**config.mk**
```make
export PLATFORM = ihp-sg13g2
export DESIGN_NAME = ram_port_arbiter
export DESIGN_NICKNAME = d
export VERILOG_FILES = /design/src/rtl/ram_port_arbiter.sv
export SDC_FILE = /design/constraint.sdc
export NUM_CORES = 1
export LEC_CHECK = 0
export BUFFER_PORTS_ARGS = -buffer_cell sg13g2_buf_2
export CAP_MARGIN = 10
export CORE_UTILIZATION = 54
export DETAILED_ROUTE_END_ITERATION = 10
export PLACE_DENSITY = 0.87
export SLEW_MARGIN = 20
export SYNTH_ARGS = -nofsm -noshare
export SYNTH_HDL_FRONTEND = slang
export SYNTH_SLANG_ARGS = --single-unit
export TNS_END_PERCENT = 5
```
**constraint.sdc**
```tcl
create_clock -name clk -period 1.51 [get_ports clk]
set_input_delay 0.151 -clock clk [delete_from_list [all_inputs] [get_ports clk]]
set_output_delay 0.151 -clock clk [all_outputs]
set_load 0.02 [all_outputs]
```
**src/rtl/ram_port_arbiter.sv**
```systemverilog
// Arbiter sharing one single-port RAM between the IF fetch port and the MEM load/store port.
// Optional feature: define ALIGN_CHECK_EN to reject misaligned accesses at grant time.
module ram_port_arbiter #(
  parameter int ADDR_W     = 9,
  parameter int MEM_LAT    = 2,
  parameter int STARVE_MAX = 3
) (
  input  logic              clk,
  input  logic              rst_n,
  input  logic              if_req,
  input  logic [ADDR_W-1:0] if_addr,
  output logic              if_ack,
  output logic [31:0]       if_rdata,
  output logic              if_stall,
  input  logic              mem_req,
  input  logic              mem_rw,
  input  logic [1:0]        mem_size,
  input  logic              mem_se,
  input  logic [ADDR_W-1:0] mem_addr,
  input  logic [31:0]       mem_wdata,
  output logic              mem_ack,
  output logic [31:0]       mem_rdata,
  output logic              mem_stall,
  output logic              ram_en,
  output logic              ram_rw,
  output logic [1:0]        ram_size,
  output logic              ram_se,
  output logic [ADDR_W-1:0] ram_addr,
  output logic [31:0]       ram_wdata,
  input  logic [31:0]       ram_rdata,
  output logic              misalign_err
);

  localparam int LAT_W = (MEM_LAT > 1) ? $clog2(MEM_LAT) : 1;
  localparam int STV_W = $clog2(STARVE_MAX + 1);

  typedef enum logic [1:0] {IDLE, GRANT_MEM, GRANT_IF} state_t;

  state_t            state_q, state_d;
  logic [LAT_W-1:0]  lat_q, lat_d;
  logic [STV_W-1:0]  starve_q, starve_d;
  logic              ram_en_q, ram_en_d, ram_rw_q, ram_rw_d, ram_se_q, ram_se_d;
  logic [1:0]        ram_size_q, ram_size_d;
  logic [ADDR_W-1:0] ram_addr_q, ram_addr_d;
  logic [31:0]       ram_wdata_q, ram_wdata_d;
  logic              if_ack_q, if_ack_d, mem_ack_q, mem_ack_d, misalign_q, misalign_d;
  logic [31:0]       if_rdata_q, if_rdata_d, mem_rdata_q, mem_rdata_d;
  logic              mem_mis, if_mis, grant_mem;

`ifdef ALIGN_CHECK_EN
  assign mem_mis = ((mem_size == 2'b10) && (mem_addr[1:0] != 2'b00)) ||
                   ((mem_size == 2'b01) && mem_addr[0]);
  assign if_mis  = (if_addr[1:0] != 2'b00);
`else
  assign mem_mis = 1'b0;
  assign if_mis  = 1'b0;
`endif

  // MEM has priority unless IF has already lost STARVE_MAX times in a row.
  assign grant_mem = mem_req && !(if_req && (starve_q == STV_W'(STARVE_MAX)));

  always_ff @(posedge clk) begin
    if (!rst_n) begin
      state_q     <= IDLE;
      lat_q       <= '0;
      starve_q    <= '0;
      ram_en_q    <= 1'b0;
      ram_rw_q    <= 1'b0;
      ram_se_q    <= 1'b0;
      ram_size_q  <= 2'b00;
      ram_addr_q  <= '0;
      ram_wdata_q <= '0;
      if_ack_q    <= 1'b0;
      mem_ack_q   <= 1'b0;
      misalign_q  <= 1'b0;
      if_rdata_q  <= '0;
      mem_rdata_q <= '0;
    end else begin
      state_q     <= state_d;
      lat_q       <= lat_d;
      starve_q    <= starve_d;
      ram_en_q    <= ram_en_d;
      ram_rw_q    <= ram_rw_d;
      ram_se_q    <= ram_se_d;
      ram_size_q  <= ram_size_d;
      ram_addr_q  <= ram_addr_d;
      ram_wdata_q <= ram_wdata_d;
      if_ack_q    <= if_ack_d;
      mem_ack_q   <= mem_ack_d;
      misalign_q  <= misalign_d;
      if_rdata_q  <= if_rdata_d;
      mem_rdata_q <= mem_rdata_d;
    end
  end

  always_comb begin
    state_d     = state_q;
    lat_d       = lat_q;
    starve_d    = starve_q;
    ram_en_d    = ram_en_q;
    ram_rw_d    = ram_rw_q;
    ram_se_d    = ram_se_q;
    ram_size_d  = ram_size_q;
    ram_addr_d  = ram_addr_q;
    ram_wdata_d = ram_wdata_q;
    if_ack_d    = 1'b0;
    mem_ack_d   = 1'b0;
    misalign_d  = 1'b0;
    if_rdata_d  = if_rdata_q;
    mem_rdata_d = mem_rdata_q;
    case (state_q)
      IDLE: begin
        if (grant_mem) begin
          if (if_req && (starve_q != STV_W'(STARVE_MAX))) starve_d = starve_q + STV_W'(1);
          ram_rw_d    = mem_rw;
          ram_size_d  = mem_size;
          ram_se_d    = mem_se;
          ram_addr_d  = mem_addr;
          ram_wdata_d = mem_wdata;
          if (mem_mis) begin
            mem_ack_d   = 1'b1;
            mem_rdata_d = '0;
            misalign_d  = 1'b1;
          end else begin
            state_d  = GRANT_MEM;
            ram_en_d = 1'b1;
            lat_d    = '0;
          end
        end else if (if_req) begin
          starve_d    = '0;
          ram_rw_d    = 1'b0;
          ram_size_d  = 2'b10;
          ram_se_d    = 1'b0;
          ram_addr_d  = if_addr;
          ram_wdata_d = '0;
          if (if_mis) begin
            if_ack_d   = 1'b1;
            if_rdata_d = '0;
            misalign_d = 1'b1;
          end else begin
            state_d  = GRANT_IF;
            ram_en_d = 1'b1;
            lat_d    = '0;
          end
        end
      end
      GRANT_MEM, GRANT_IF: begin
        if (lat_q == LAT_W'(MEM_LAT - 1)) begin
          ram_en_d = 1'b0;
          state_d  = IDLE;
          if (state_q == GRANT_MEM) begin
            mem_ack_d   = 1'b1;
            mem_rdata_d = ram_rw_q ? 32'h0 : ram_rdata;
          end else begin
            if_ack_d   = 1'b1;
            if_rdata_d = ram_rdata;
          end
        end else begin
          lat_d = lat_q + LAT_W'(1);
        end
      end
      default: state_d = IDLE;
    endcase
  end

  assign if_ack       = if_ack_q;
  assign if_rdata     = if_rdata_q;
  assign if_stall     = if_req & ~if_ack_q;
  assign mem_ack      = mem_ack_q;
  assign mem_rdata    = mem_rdata_q;
  assign mem_stall    = mem_req & ~mem_ack_q;
  assign ram_en       = ram_en_q;
  assign ram_rw       = ram_rw_q;
  assign ram_size     = ram_size_q;
  assign ram_se       = ram_se_q;
  assign ram_addr     = ram_addr_q;
  assign ram_wdata    = ram_wdata_q;
  assign misalign_err = misalign_q;

endmodule

```
==> results_dict.tcl, run 1 <==
set metrics [dict create \
    taps 0 \
    drv_fanout 1 \
    ys_seq_area_frac 0.6291 \
    hp-class "in2reg" \
    path_clk_slew_ps 40 \
    cp.arrival_ps 1840 \
    gp_congestion 0.5750 \
    synth_cell_types 29 \
    wirelength_um 29240 \
    critical_path_class "reg2reg" \
    first_pass_iters 4 \
    min_period_ps 1530 \
    drive_above_1_share 0.2736 \
    p_per_area_mw_per_mm2 553.3 \
    syn_area_sq_mm 0.009112 \
    cts_buffer_depth 3 \
    critPathRequiredTime_ps 1820 \
    initial_core_util 0.5636 \
    antenna_found_initial 0 \
    clkSinkCount 117 \
    setup-violations-final 1 \
    fin_worst_skew_ps 11.35 \
    slew_headroom 0.9088 \
    hold_viol_final 0 \
    path_common_cell "a21oi_1" \
    nFillCells 475 \
    port-buffer-count 203 \
    peakVddDrop_mv 10.19 \
    via_per_inst 5.747 \
    numCtsBuffers 49 \
    root_buffer "buf_4" \
    crit_fanout 8 \
    grt_max_degree 17 \
    synth.avg_cell_area_sq_um 18.33 \
    area_growth_pct 55.32 \
    diodes 0 \
    grt_pass1_vias 5324 \
    gr-total-overflow 0 \
    clk_latency_ps 430 \
    syn_inst 497 \
    cap_viol_max_count 0 \
    nNetsFinal 1068 \
    start_kind "flop" \
    drv_slew 0 \
    cellLeakagePower_nw 268.0 \
    fin_crit_sh 1.013 \
    ys_warn_count 1 \
    ys_seq_elements 117 \
    crit_path_top_delay_cell "dlygate4sd3_1" \
    die_w_um 164.9 \
    num_vias 5672 \
    power_w 0.007831 \
    grt_pass1_wl_um 40550 \
    setup_slack_ps -20.06 \
    ys.flop_type "dfrbpq_1" \
    cts_max_level 5 \
    cts_tree "built" \
    finalNonFillerCells 987 \
    core_area_sq_mm 0.01617 \
    path_cells "nor2_2, nand2b_2, buf_1, a21oi_1, a21oi_1, dlygate4sd3_1" \
    wire_per_inst_um 29.62 \
    place_inst 833 \
    boundaryPins 205 \
    status "finished with violations" \
    fmaxAchievable_mhz 653.6 \
    drcViolationCount 0 \
    ant_nets 0 \
    grt_usage 0.1353 \
    tightest_slew_ps 228.7 \
    endpoint_kind "flop" \
    die_area_sq_mm 0.02719 \
    worst_path_largest_cell_delay_ps 410 \
    fp-row-count 33 \
    hpwl_um 17470 \
    die_y_um 164.9 \
    drt_iter0_markers 571 \
    violations "fanout limit, setup timing" \
]
-- what timing repair did --
item / in CTS / in global routing
resized for setup: 0 / 5
hold buffers: 88 / 0
endpoints found under the setup margin: 0 / 7
setup buffers: 0 / 6
endpoints found under the hold margin: 105 / 0
-- power by group --
part / switching (W) / internal (W)
clock: 0.00104 / 0.00159
combinational: 0.000422 / 0.000365
sequential: 0.0000613 / 0.00435
-- through the flow --
step,utilization,TNS (ps),worst slack (ps),instance area [sq um],hold WS [ps]
after floorplan,-,0,635.6,9954,238.1
after global placement,0.7263,0,362.3,11740,272.8
after detailed placement,0.7263,0,285.8,11740,277.6
after CTS,0.8718,0,9.412,14090,35.31
after global routing,0.8754,-152.2,-88.31,14150,79.59
final,0.8754,-20.06,-20.06,14150,90.71
-- layout make-up --
class / instances / area (sq um) / share of cell area
clock inverters: 11 / 59.88 / 0.004231
flip-flops and latches: 117 / 5732 / 0.4050
inverters: 37 / 203.2 / 0.01436
clock buffers: 49 / 856.4 / 0.06051
repair buffers: 350 / 3743 / 0.2645
multi-input cells: 305 / 2702 / 0.1909
tie cells: 118 / 856.4 / 0.06051
-- placed cells by master (no fill, tap or decap), types with 34 or more instances in the layout --
master / instances
buf_4: 34
nor2_1: 38
a22oi_1: 36
dfrbpq_1: 117
buf_1: 50
inv_1: 47
a21oi_1: 53
nand2_1: 75
dlygate4sd3_1: 88
o21ai_1: 43
buf_2: 210
tiehi: 117
-- Yosys cell counts, types with 4 or more instances --
master	instances	area, sq um
dfrbpq_1	117	5732
nand2_1	76	551.6
buf_8	7	165.1
inv_1	36	196.0
nor2b_1	4	36.29
buf_1	12	87.09
a21oi_1	53	480.8
o21ai_1	43	390.1
a22oi_1	36	390.5
nor2_1	38	275.8
or2_1	33	299.4
buf_2	11	99.79
buf_4	5	72.58
-- layer usage --
metal | track usage | vias up | wire length [um]
Metal3 | 0.1632 | 394 | 9801
Metal4 | 0.01364 | 2 | 3049
Metal5 | 0 | - | 20
Metal2 | 0.3919 | 2684 | 16370
Metal1 | - | 2592 | -
-- critical path, delay by kind of cell, from the launching register on --
family	cells	cell delay (ps)
AOI/OAI and AO/OA	2	280
DFF	1	250
buffers and inverters	2	590
and+or+nand+nor	2	280
-- registers in the layout, indices dropped and copies added, names as in the netlist, 2 cells and up --
| register | cells |
|---|---|
| starve_q | 2 |
| state_q | 2 |
| if_rdata | 32 |
| ram_addr | 9 |
| ram_wdata | 32 |
| mem_rdata | 32 |
| ram_size | 2 |
-- worst paths after layout --
check | start | end | slack, ps | depth (start not counted)
worst min-delay path | mem_req | state_q[0] | 90 | 4
worst min register to register | mem_rdata[23] | mem_rdata[23] | 290 | 2
worst max register to register | state_q[0] | ram_addr[6] | -20 | 6
worst max-delay path | state_q[0] | ram_addr[6] | -20 | 6
-- logic make-up (layout without fill, tap and decap cells) --
logic type	Yosys count	count (layout)	synth area share
and+or+nand+nor	169	169	0.1498
AOI/OAI and AO/OA	133	133	0.1401
DFF	117	117	0.6291
buffers and inverters	73	447	0.07389
other	2	118	0.001593
muxes	2	2	0.003983
xor gates and xnor gates	1	1	0.001593
Power figures use the tool's default switching activity.
==> run 2, diff against run 1 <==
--- a/config.mk
+++ b/config.mk
@@ -7,9 +7,9 @@
 export LEC_CHECK = 0
 export BUFFER_PORTS_ARGS = -buffer_cell sg13g2_buf_2
 export CAP_MARGIN = 10
-export CORE_UTILIZATION = 54
+export CORE_UTILIZATION = 50
 export DETAILED_ROUTE_END_ITERATION = 10
-export PLACE_DENSITY = 0.87
+export PLACE_DENSITY = 0.82
 export SLEW_MARGIN = 20
 export SYNTH_ARGS = -nofsm -noshare
 export SYNTH_HDL_FRONTEND = slang
==> results_dict.tcl, run 2 (same netlist as run 1, synthesis figures left out) <==
set metrics [dict create \
    hold_viol_final 0 \
    diodes 0 \
    regArea_sq_mm 0.005732 \
    metal2Wirelength_um 14830 \
    cap_viol_max_count 0 \
    cts_max_level 5 \
    r2r_start "starve_q[0]" \
    via_per_inst 5.478 \
    boundaryPins 205 \
    numCtsBuffers 49 \
    first_pass_iters 4 \
    drv_slew 0 \
    worstHoldStart "mem_addr[0]" \
    wirelength_um 27340 \
    route.metal4.wl_um 2368 \
    layout_common_cells "buf_2 (211), dfrbpq_1 (117), tiehi (117)" \
    cts_tree "built" \
    status "finished with violations" \
    min_period_ps 1513 \
    fin_worst_skew_ps 13.38 \
    whs_endpoint "ram_addr[0]" \
    r2r_end "ram_addr[1]" \
    root_buffer "buf_4" \
    fin_crit_sh 1.002 \
    drcViolationCount 0 \
    nFillCells 649 \
    fp-row-count 35 \
    critical_path_class "reg2reg" \
    power_w 0.007775 \
    area_growth_pct 55.02 \
    path_clk_slew_ps 50 \
    tightest_slew_ps 204.6 \
    slew_headroom 0.9184 \
    whs_path_depth 3 \
    finalSetupTns_ps -2.900 \
    cts_buffer_depth 3 \
    r2r_setup_slack_ps -3 \
    r2r.worst_path.cells 6 \
    grt_usage 0.1294 \
    wl_metal3_um 10130 \
    setup_slack_ps -2.900 \
    drive_above_1_share 0.2796 \
    rsz0062_at_grt "yes" \
    initial_core_util 0.5124 \
    drt_iter0_markers 393 \
    die_y_um 170.0 \
    clk_latency_ps 430 \
    core_area_sq_mm 0.01778 \
    fmaxAchievable_mhz 661.0 \
    grt_max_degree 17 \
    wire_per_inst_um 27.90 \
    peakVddDrop_mv 5.306 \
    hpwl_um 17240 \
    critPathRequiredTime_ps 1820 \
    grt_pass1_vias 5398 \
    crit_fanout 8 \
    final_common_cell "buf_2" \
    multi_input_area_sq_mm 0.002694 \
    utilization 0.7944 \
    port-buffer-count 203 \
    endpoint_kind "flop" \
    drv_fanout 1 \
    die_w_um 170.0 \
    die_area_sq_mm 0.02890 \
    start_kind "flop" \
    cellLeakagePower_nw 355.5 \
    grt_pass1_wl_um 41080 \
    num_vias 5368 \
    hp-class "in2reg" \
    gr-total-overflow 0 \
    p_per_area_mw_per_mm2 550.4 \
    dp_slack_ps 324.1 \
    cp.arrival_ps 1820 \
    gp_congestion 0.5656 \
    nNetsFinal 1061 \
    clkSinkCount 117 \
    ant_nets 0 \
    antenna_found_initial 0 \
    taps 0 \
    violations "fanout limit, setup timing" \
    setup-violations-final 1 \
]
-- run 2: how the worst max path moves through the flow --
stage / cells after the start / start / end
2_1_floorplan: 7 / state_q[1] / mem_rdata[10]
3_3_place_gp: 6 / state_q[1] / ram_wdata[20]
3_5_place_dp: 8 / state_q[1] / ram_wdata[18]
4_1_cts: 7 / state_q[1] / ram_addr[7]
5_1_grt: 6 / starve_q[0] / ram_addr[1]
6_report: 6 / starve_q[0] / ram_addr[1]
-- run 2: power breakdown --
| part | switching, W | internal, W | total [W] |
|---|---|---|---|
| logic | 0.000413 | 0.000362 | 0.000775 |
| clock network | 0.000999 | 0.00159 | 0.00259 |
| registers | 0.0000573 | 0.00435 | 0.00441 |
-- run 2: worst max-delay path, cell delays in order (launching register included) --
cell           delay, ps
dfrbpq_1             230
nand3_1              190
nand2_1              180
buf_2                170
nand2_1              110
a21oi_1              110
dlygate4sd3_1        410
-- run 2: repair_timing --
action | 4_1_cts | 5_1_grt
setup buffers | 0 | 0
resized for setup | 0 | 8
setup endpoints to repair | 0 | 9
endpoints found under the hold margin | 109 | 0
hold buffers | 88 | 0
-- run 2: cell type report --
| class | count | area share |
|---|---|---|
| clock buffer | 49 | 0.06063 |
| clock inverter | 11 | 0.004239 |
| inverter | 37 | 0.01439 |
| multi-input combinational | 305 | 0.1908 |
| sequential | 117 | 0.4058 |
| tie | 118 | 0.06063 |
| timing repair buffer | 343 | 0.2636 |
-- run 2: metal layers --
layer	GRT usage	share of wire	vias up
Metal4	0.02009	0.087	4
Metal1	-	-	2574
Metal2	0.3577	0.54	2493
Metal3	0.1650	0.37	297
Metal5	0	0.00055	-
-- run 2: per-stage QoR --
| step | area [sq um] | instances | hold WS, ps |
|---|---|---|---|
| 6_report | 14130 | 980 | 38.67 |
| 5_1_grt | 14130 | 980 | 39.04 |
| 4_1_cts | 14110 | 981 | 20.47 |
| 3_5_place_dp | 11760 | 833 | 278.3 |
| 3_3_place_gp | 11750 | 832 | 269.7 |
| 2_1_floorplan | 9954 | 613 | 238.1 |
==> run 3, diff against run 2 <==
--- a/config.mk
+++ b/config.mk
@@ -5,11 +5,12 @@
 export SDC_FILE = /design/constraint.sdc
 export NUM_CORES = 1
 export LEC_CHECK = 0
+export ABC_AREA = 1
 export BUFFER_PORTS_ARGS = -buffer_cell sg13g2_buf_2
 export CAP_MARGIN = 10
 export CORE_UTILIZATION = 50
 export DETAILED_ROUTE_END_ITERATION = 10
-export PLACE_DENSITY = 0.82
+export PLACE_DENSITY = 0.81
 export SLEW_MARGIN = 20
 export SYNTH_ARGS = -nofsm -noshare
 export SYNTH_HDL_FRONTEND = slang
==> results_dict.tcl, run 3 <==
set metrics [dict create \
    nNetsFinal 1111 \
    crit_path_top_delay_cell "dfrbpq_1" \
    diodes 0 \
    via_per_inst 5.308 \
    antenna_found_initial 0 \
    critical_path_class "reg2reg" \
    boundaryPins 205 \
    root_buffer "buf_8" \
    worstHoldStart "ram_rdata[10]" \
    syn_inst 571 \
    synthTopCellsByCount "dfrbpq_1 (117), nand2_1 (88), o21ai_1 (75)" \
    cap_viol_max_count 0 \
    slew_headroom 0.8791 \
    cellLeakagePower_nw 386.7 \
    swShare 0.1831 \
    hold_viol_final 0 \
    nFillCells 701 \
    r2r_setup_slack_ps 240 \
    hpwl_um 18020 \
    path_common_cell "buf_1" \
    p_comb_frac 0.085 \
    power_w 0.009668 \
    area_growth_pct 54.70 \
    clk_latency_ps 360 \
    crit_buf_inv 4 \
    regArea_sq_mm 0.005732 \
    route.metal4.wl_um 1689 \
    min_period_ps 1272 \
    fmaxAchievable_mhz 786.4 \
    drive_above_1_share 0.3078 \
    grt_pass1_wl_um 39560 \
    r2r_start "state_q[1]" \
    cp.arrival_ps 1490 \
    wirelength_um 26510 \
    hp-class "in2reg" \
    utilization 0.7951 \
    die_y_um 174.3 \
    ys_seq_area_frac 0.5908 \
    peakVddDrop_mv 9.610 \
    fin_worst_skew_ps 6.880 \
    grt_max_degree 17 \
    post-synth-top-area-cell "dfrbpq_1" \
    drv_fanout 1 \
    taps 0 \
    gr-total-overflow 0 \
    path_cells "inv_1, nand3_1, buf_1, buf_1, buf_1, nand3_1, o21ai_1" \
    status "finished with violations" \
    critPathRequiredTime_ps 1730 \
    whs_path_depth 3 \
    clock_power_share 0.454 \
    grt_usage 0.1159 \
    synth_top_area_share 0.5908 \
    setup-violations-final 0 \
    fin_hold_ws_ps 36.72 \
    metal2Wirelength_um 14910 \
    grt_pass1_vias 5439 \
    ys_warn_count 1 \
    worst_path_largest_cell_delay_ps 240 \
    final_common_cell "buf_2" \
    drt_iter0_markers 335 \
    die_area_sq_mm 0.03038 \
    r2r_end "mem_rdata[9]" \
    numCtsBuffers 49 \
    cts_buffer_depth 3 \
    clkSinkCount 117 \
    crit_family "buffers and inverters" \
    fin_crit_sh 0.8421 \
    intPower_w 0.007898 \
    layout_common_cells "buf_2 (209), dfrbpq_1 (117), tiehi (117)" \
    drv_slew 0 \
    rsz0062_at_grt "no" \
    first_pass_iters 5 \
    die_w_um 174.3 \
    multi_input_area_sq_mm 0.003144 \
    initial_core_util 0.5139 \
    ys.flop_type "dfrbpq_1" \
    syn_area_sq_mm 0.009702 \
    drcViolationCount 0 \
    endpoint_kind "flop" \
    synthTopCellsByArea "dfrbpq_1 (59%), o21ai_1 (7.0%), nand2_1 (6.6%)" \
    start_kind "flop" \
    crit_fanout 8 \
    tightest_slew_ps 303.1 \
    wire_per_inst_um 25.74 \
    synth.avg_cell_area_sq_um 16.99 \
    synth_most_common_cell "dfrbpq_1" \
    wl_metal3_um 9904 \
    gp_congestion 0.5782 \
    r2r.worst_path.cells 7 \
    cts_tree "built" \
    cts_resized 0 \
    violations "fanout limit" \
    p_sw_w 0.001770 \
    path_clk_slew_ps 20 \
    finalSetupTns_ps 0 \
    fp-row-count 36 \
    synth_cell_types 21 \
    ant_nets 0 \
    port-buffer-count 203 \
    num_vias 5467 \
    whs_endpoint "mem_rdata[10]" \
    p_seq_frac 0.460 \
    core_area_sq_mm 0.01888 \
    ys_seq_elements 117 \
    p_per_area_mw_per_mm2 644.2 \
    cts_max_level 5 \
]
-- run 3: power groups by stage --
stage               clock network, W  registers [W]  logic (W)
floorplan                          0        0.00454   0.000347
global placement                   0        0.00447   0.000665
detailed placement                 0        0.00448   0.000687
CTS                          0.00441        0.00445   0.000800
global route                 0.00460        0.00446   0.000893
finish                       0.00439        0.00445   0.000824
-- run 3: worst register-to-register path, stage delays in order, from the launching register on --
cell	delay (ps)
dfrbpq_1	240
inv_1	80
nand3_1	70
buf_1	160
buf_1	190
buf_1	190
nand3_1	140
o21ai_1	80
-- run 3: worst max path at each step --
| stage | from | to | slack (ps) | depth (start not counted) |
|---|---|---|---|---|
| after floorplan | state_q[0] | ram_rw | 600 | 7 |
| after global placement | mem_req | ram_wdata[5] | 370 | 6 |
| after detailed placement | state_q[1] | mem_rdata[9] | 310 | 7 |
| after CTS | state_q[1] | mem_rdata[9] | 270 | 7 |
| after global routing | state_q[1] | mem_rdata[10] | 120 | 7 |
| final | state_q[1] | mem_rdata[9] | 240 | 7 |
-- run 3: stage by stage --
step	setup slack [ps]	instances	area (sq um)
after floorplan	603.1	687	10540
after global placement	366.3	903	12350
after detailed placement	309.3	903	12350
after CTS	269.3	1029	14990
after global routing	124.5	1030	15010
final	238.4	1030	15010
-- run 3: kinds of logic after synthesis --
| logic type | count (synthesis) | synth area share |
|---|---|---|
| AOI/OAI and AO/OA | 159 | 0.1627 |
| DFF | 117 | 0.5908 |
| buffers and inverters | 107 | 0.08360 |
| xor gates and xnor gates | 1 | 0.001496 |
| other | 2 | 0.001496 |
| and+or+nand+nor | 185 | 0.1599 |
-- run 3: layer usage --
metal   vias to the layer above  part of all wire  GRT usage
Metal1                     2742                 -          -
Metal3                      256              0.37     0.1531
Metal2                     2467              0.56     0.3268
Metal4                        2             0.064   0.005820
Metal5                        -           0.00030          0
-- run 3: repair_timing --
item / CTS / global route
hold buffers: 66 / 1
hold endpoints to repair: 76 / 1
setup buffers: 0 / 0
-- run 3: cell type report --
cell class	count	area share
Timing Repair Buffer	328	0.2244
Tie cell	118	0.05706
Inverter	62	0.02297
Clock buffer	49	0.1002
Sequential cell	117	0.3819
Clock inverter	11	0.003989
Multi-Input combinational cell	345	0.2095
